`src/rtl/pulse_debouncer.sv`:
```
// Push-button conditioner: 2-flop synchronizer, debounce counter and 4-state FSM
// producing a debounced level and a single-cycle press strobe.
module pulse_debouncer #(
    parameter int unsigned DEBOUNCE_CYCLES = 4,
    parameter bit          BTN_ACTIVE_LOW  = 1'b0
) (
    input  logic clk_i,
    input  logic rst_n_i,
    input  logic btn_i,
    output logic pulse_o,
    output logic level_o
);

    localparam int unsigned     CNT_W   = $clog2(DEBOUNCE_CYCLES);
    localparam logic [CNT_W-1:0] CNT_MAX = CNT_W'(DEBOUNCE_CYCLES - 1);

    typedef enum logic [1:0] {
        IDLE         = 2'd0,
        PRESS_WAIT   = 2'd1,
        PRESSED      = 2'd2,
        RELEASE_WAIT = 2'd3
    } state_e;

    logic             btn_n;
    logic             sync1_q;
    logic             btn_s_q;
    state_e           state_q, state_d;
    logic [CNT_W-1:0] cnt_q, cnt_d;
    logic             pulse_q, pulse_d;
    logic             level_q, level_d;

    assign btn_n = btn_i ^ BTN_ACTIVE_LOW;

    always_ff @(posedge clk_i or negedge rst_n_i) begin
        if (!rst_n_i) begin
            sync1_q <= 1'b0;
            btn_s_q <= 1'b0;
        end else begin
            sync1_q <= btn_n;
            btn_s_q <= sync1_q;
        end
    end

    // The counter restarts from zero on every state change, so each bounce
    // forces a fresh run of DEBOUNCE_CYCLES stable samples.
    always_comb begin
        state_d = state_q;
        cnt_d   = cnt_q;
        pulse_d = 1'b0;
        case (state_q)
            IDLE: begin
                if (btn_s_q) begin
                    state_d = PRESS_WAIT;
                    cnt_d   = '0;
                end
            end
            PRESS_WAIT: begin
                if (!btn_s_q) begin
                    state_d = IDLE;
                    cnt_d   = '0;
                end else if (cnt_q == CNT_MAX) begin
                    state_d = PRESSED;
                    cnt_d   = '0;
                    pulse_d = 1'b1;
                end else begin
                    cnt_d = cnt_q + CNT_W'(1);
                end
            end
            PRESSED: begin
                if (!btn_s_q) begin
                    state_d = RELEASE_WAIT;
                    cnt_d   = '0;
                end
            end
            RELEASE_WAIT: begin
                if (btn_s_q) begin
                    state_d = PRESSED;
                    cnt_d   = '0;
                end else if (cnt_q == CNT_MAX) begin
                    state_d = IDLE;
                    cnt_d   = '0;
                end else begin
                    cnt_d = cnt_q + CNT_W'(1);
                end
            end
            default: begin
                state_d = IDLE;
                cnt_d   = '0;
            end
        endcase
        level_d = (state_d == PRESSED) || (state_d == RELEASE_WAIT);
    end

    always_ff @(posedge clk_i or negedge rst_n_i) begin
        if (!rst_n_i) begin
            state_q <= IDLE;
            cnt_q   <= '0;
            pulse_q <= 1'b0;
            level_q <= 1'b0;
        end else begin
            state_q <= state_d;
            cnt_q   <= cnt_d;
            pulse_q <= pulse_d;
            level_q <= level_d;
        end
    end

    assign pulse_o = pulse_q;
    assign level_o = level_q;

endmodule
```
`config.mk`:
```
export PLATFORM = asap7
export DESIGN_NAME = pulse_debouncer
export DESIGN_NICKNAME = d
export VERILOG_FILES = /design/src/rtl/pulse_debouncer.sv
export SDC_FILE = /design/constraint.sdc
export NUM_CORES = 1
export LEC_CHECK = 0
export CAP_MARGIN = 20
export CORE_AREA = 3 3 7.1 7.3
export CORNER = TC
export DETAILED_ROUTE_END_ITERATION = 7
export DIE_AREA = 0 0 10.1 10.3
export DONT_BUFFER_PORTS = 1
export GPL_ROUTABILITY_DRIVEN = 1
export PLACE_DENSITY_LB_ADDON = 0.15
export SETUP_SLACK_MARGIN = 20.0
export SYNTH_ARGS = -nofsm -noshare
export SYNTH_HDL_FRONTEND = slang
export SYNTH_SLANG_ARGS = --single-unit
```
`constraint.sdc`:
```
# times in ps, capacitances in fF
create_clock -name clk_i -period 196 [get_ports clk_i]
set_clock_uncertainty 10 [all_clocks]
set_input_delay 39.2 -clock clk_i [delete_from_list [all_inputs] [get_ports clk_i]]
set_output_delay 39.2 -clock clk_i [all_outputs]
set_load 1 [all_outputs]
```
==> results_dict.tcl, run 1 <==
set metrics [dict create \
    status "complete, no violations" \
    grt_use_total_pct 1.114 \
    postRouteAntennaNets 0 \
    cpMaxStageDelayCell "DFFASRHQNx1" \
    max-cap-violations 0 \
    worstPathArrival_ps 205 \
    port_buffers 0 \
    drt_iter0_drc 14 \
    worst-r2r-setup-slack_ps 1 \
    crit_path_end_kind "flop" \
    wl_m4_um 10 \
    grt_pass1_wl_um 133 \
    ys_types 14 \
    coreArea_um2 16.40 \
    clock_latency_ps 37 \
    path_max_fanout 4 \
    path_clk_slew_ps 15 \
    r2r_cells 3 \
    hold_violations 0 \
    slew-limit-headroom_pct 82.62 \
    layout-drive-gt1-share_pct 31.11 \
    grt.overflow.total 0 \
    wl_m3_um 31 \
    grt_setup_unrepaired "true" \
    die_h_um 10.30 \
    max_freq_mhz 5132 \
    cp_data_required_time_ps 207 \
    drt_wl_total_um 73 \
    finalSetupViolations 0 \
    crit_start "level_o" \
    reg2reg_to "cnt_q[1]" \
    wl_per_cell_um 0.9733 \
    drv_slew 0 \
    period_needed_ps 194.9 \
    worst-path-buf-inv 0 \
    fin_hold_ws_ps 1.975 \
    syn_to_final_growth_pct 39.99 \
    fin_nets 49 \
    htreeDepth 1 \
    grt_max_degree 8 \
    hpwlAfterDp_um 59.80 \
    ios 5 \
    ys_seq_area_share_pct 58.71 \
    first_global_vias 284 \
    postSynthCellCount 30 \
    ir_drop_v 0.003268 \
    via_per_inst 3.680 \
    hold_class "in -> async" \
    synth_seq_cells 7 \
    cp.depth 3 \
    worstSetupPathType "reg -> reg" \
    crit_family "flip-flops" \
    finalPower_w 0.0001521 \
    m2_length_um 28 \
    clockBufferDepth 2 \
    die_x_um 10.10 \
    drc 0 \
    critical_path.endpoint "cnt_q[1]" \
    cts-root-buf "BUFx2" \
    layout_common_cells "8 x INVx1, 8 x BUFx2, 7 x DFFASRHQNx1, 7 x TIEHIx1, 3 x OR3x1" \
    diodes 0 \
    power.density_nw_per_um2 24030 \
    tightest_slew_ps 55.62 \
    fin_crit_sh_pct 99.42 \
    dpl_cell_area_um2 5.657 \
    slowest_delay_ps 76 \
    fin_area_um2 6.328 \
    path_cells "XOR2x1 -> AND4x2 -> OR3x2" \
    r2r_start "level_o" \
    clock-sinks 7 \
    dr.pass1.iters 2 \
    gp_congestion 0.4572 \
    worst_setup_path_start_kind "flop" \
    cts_made_buffers 3 \
    power.leakage_nw 3.526 \
    ys_warn_count 1 \
    tritoncts "done" \
    dieArea_um2 104.0 \
    tns_ps 0 \
    synth_area_um2 4.520 \
    num_rows 15 \
    syn_area_per_cell_um2 0.1507 \
    start_util_pct 27.56 \
    vias 276 \
]
-- timing repair --
| action | CTS | global route |
|---|---|---|
| endpoints found under the hold margin | 8 | 0 |
| setup buffers | 0 | 1 |
| hold buffers | 4 | 0 |
| pin swaps | 2 | 1 |
| gates resized for setup | 0 | 0 |
| endpoints found under the setup margin | 4 | 5 |
-- cell families (layout without fill, tap and decap cells) --
logic type	Yosys count	in the layout	synth area share, %
AND/OR/NAND/NOR	11	11	22.58
buffers and inverters	8	17	7.742
flip-flops	7	7	58.71
XOR/XNOR	2	2	7.742
other	1	7	0.9677
AO/OA/AOI/OAI	1	1	2.258
-- synth_stat cells --
library cell | number | share of area, %
INVx1 | 8 | 7.7
DFFASRHQNx1 | 7 | 59
OR3x1 | 3 | 5.8
AND3x1 | 2 | 3.9
AND2x2 | 1 | 1.9
AND4x1 | 1 | 2.3
AND4x2 | 1 | 2.6
NAND2x1 | 1 | 1.9
OA21x2 | 1 | 2.3
OR2x2 | 1 | 1.9
OR3x2 | 1 | 2.3
TIEHIx1 | 1 | 0.97
XNOR2x1 | 1 | 3.9
XOR2x1 | 1 | 3.9
-- power breakdown --
part,switching (W),internal (W),total (W)
Clock,0.0000157,0.0000205,0.0000362
Combinational,0.0000227,0.0000264,0.0000491
Sequential,0.0000136,0.0000532,0.0000667
-- area by class of cell --
class / count / area, um2
timing repair buffer: 5 / 0.3791
tie: 7 / 0.3062
inverter: 8 / 0.3499
clock buffer: 4 / 0.2916
sequential: 7 / 2.654
tap: 30 / 0.8748
multi-input combinational: 14 / 1.473
fill: 87 / 10.07
-- layer usage --
metal / GRT usage (%) / vias up / share of wire (%)
M1: - / 110 / -
M2: 2.051 / 146 / 38
M3: 1.645 / 14 / 42
M4: 1.139 / 6 / 14
M5: 0.7979 / 0 / 4.1
M6: 0 / 0 / 0
M7: 0 / - / 0
-- through the flow --
step | utilization (%) | instances | setup WS [ps]
after floorplan | - | 36 | 10.14
after global placement | 34.49 | 66 | 5.511
after detailed placement | 34.49 | 66 | 3.661
after CTS | 38.04 | 74 | 1.060
after global routing | 38.58 | 75 | -3.363
final | 38.58 | 75 | 1.140
-- registers in the layout (all words and copies together) (netlist names) --
signal   cells
btn_s_q      1
pulse_o      1
state_q      1
level_o      1
cnt_q        2
sync1_q      1
-- how the worst min path moves through the flow --
stage | slack [ps] | endpoint | cells past startpoint | from
floorplan | 8 | btn_s_q | 0 | rst_n_i
detailed placement | 8 | pulse_o | 0 | rst_n_i
global route | 1 | state_q[0] | 2 | rst_n_i
finish | 2 | state_q[0] | 2 | rst_n_i
global placement | 8 | state_q[0] | 0 | rst_n_i
CTS | 2 | state_q[0] | 2 | rst_n_i
-- worst register-to-register path, stage delays in order, from the launching register on --
cell         delay [ps]
DFFASRHQNx1          76
XOR2x1               37
AND4x2               38
OR3x2                17
Note: power is estimated with default switching activity, not from simulation.
==> run 2, diff against run 1 <==
REMOVE_ABC_BUFFERS = 1   (was not set)
==> results_dict.tcl, run 2 (synthesis results as in run 1) <==
set metrics [dict create \
    max_freq_mhz 5181 \
    m2_length_um 24 \
    port_buffers 0 \
    cp.depth 3 \
    clockBufferDepth 2 \
    cpMaxStageDelayCell "DFFASRHQNx1" \
    path_max_fanout 4 \
    layout_common_cells "8 x INVx1, 8 x BUFx2, 7 x DFFASRHQNx1, 7 x TIEHIx1, 3 x OR3x1" \
    ir_drop_v 0.004665 \
    worstPathArrival_ps 205 \
    syn_to_final_growth_pct 41.93 \
    cp_data_required_time_ps 208 \
    postRouteAntennaNets 0 \
    drc 0 \
    dpl_cell_area_um2 5.657 \
    layout-drive-gt1-share_pct 32.61 \
    clock_latency_ps 37 \
    period_needed_ps 193.0 \
    die_h_um 10.30 \
    drt_wl_total_um 73 \
    clock-sinks 7 \
    largest_reg_flops 2 \
    via_per_inst 3.592 \
    worst-path-buf-inv 0 \
    fin_crit_sh_pct 98.47 \
    fin_hold_ws_ps 2.499 \
    fill_cells 87 \
    status "complete, no violations" \
    worst_setup_path_start_kind "flop" \
    cts_resized 0 \
    wl_m3_um 35 \
    first_global_vias 268 \
    grt_setup_unrepaired "true" \
    dr.pass1.iters 2 \
    slew-limit-headroom_pct 83.00 \
    num_rows 15 \
    setup_slack_ps 2.990 \
    cts-root-buf "BUFx2" \
    diodes 0 \
    hold_violations 0 \
    power.leakage_nw 3.629 \
    r2r_cells 3 \
    wl_m4_um 11 \
    crit_path_end_kind "flop" \
    cts_made_buffers 3 \
    vias 273 \
    wl_per_cell_um 0.9605 \
    worstSetupPathType "reg -> reg" \
    grt_max_degree 8 \
    gp_congestion 0.4628 \
    power.density_nw_per_um2 24320 \
    regMostFlops "cnt_q" \
    drv_slew 0 \
    tightest_slew_ps 54.39 \
    drt_iter0_drc 2 \
    grt_pass1_wl_um 114 \
    fin_area_um2 6.415 \
    fin_nets 50 \
    max-cap-violations 0 \
    place_ws_ps 4.795 \
    htreeDepth 1 \
    finalPower_w 0.0001560 \
    slowest_delay_ps 76 \
    start_util_pct 27.56 \
    grt.overflow.total 0 \
    ios 5 \
    crit_family "flip-flops" \
    dieArea_um2 104.0 \
    path_cells "XOR2x1 -> AND4x2 -> OR3x2" \
    tns_ps 0 \
    grt_use_total_pct 0.9885 \
    finalSetupViolations 0 \
    coreArea_um2 16.40 \
    path_clk_slew_ps 14 \
    die_x_um 10.10 \
    hold_class "in -> async" \
    hpwlAfterDp_um 57.80 \
    tritoncts "done" \
]
## run 2: per-stage QoR
stage | instances | util (%)
6_report | 76 | 39.11
5_1_grt | 76 | 39.11
4_1_cts | 75 | 38.58
3_5_place_dp | 66 | 34.49
3_3_place_gp | 66 | 34.49
2_1_floorplan | 36 | -
## run 2: area by class of cell
type	instances	area [um2]	area share, %
tap	30	0.8748	13.64
multi-input combinational	14	1.473	22.95
clock buffer	4	0.2916	4.545
sequential	7	2.654	41.36
timing repair buffer	6	0.4666	7.273
inverter	8	0.3499	5.455
tie	7	0.3062	4.773
## run 2: path summary, 6_finish.rpt
path,start,endpoint,slack (ps)
worst max-delay path,level_o,cnt_q[1],3
worst min-delay path,rst_n_i,level_o,2
worst max register to register,level_o,cnt_q[1],3
worst min register to register,sync1_q,btn_s_q,38
max in group asynchronous,rst_n_i,cnt_q[0],159
min in group clk_i,btn_i,sync1_q,10
## run 2: routing by layer
| metal | track usage (%) | vias to the layer above | share of wire [%] |
|---|---|---|---|
| M1 | - | 113 | - |
| M2 | 1.546 | 147 | 33 |
| M3 | 1.617 | 8 | 48 |
| M4 | 1.493 | 5 | 15 |
| M5 | 0.3419 | 0 | 1.4 |
| M6 | 0 | 0 | 0 |
| M7 | 0 | - | 0 |
## run 2: repair_timing
item / in CTS / in global routing
setup endpoints to repair: 4 / 5
setup buffers: 1 / 1
hold buffers: 4 / 0
endpoints found under the hold margin: 8 / 0
## run 2: where the power goes
| part | leakage [nW] | switching, W | total (W) | internal (W) |
|---|---|---|---|---|
| clock | 0.273 | 0.0000146 | 0.0000350 | 0.0000205 |
| sequential | 1.16 | 0.0000132 | 0.0000664 | 0.0000532 |
| combinational | 2.20 | 0.0000246 | 0.0000547 | 0.0000300 |
| total | 3.63 | 0.0000523 | 0.000156 | 0.000104 |
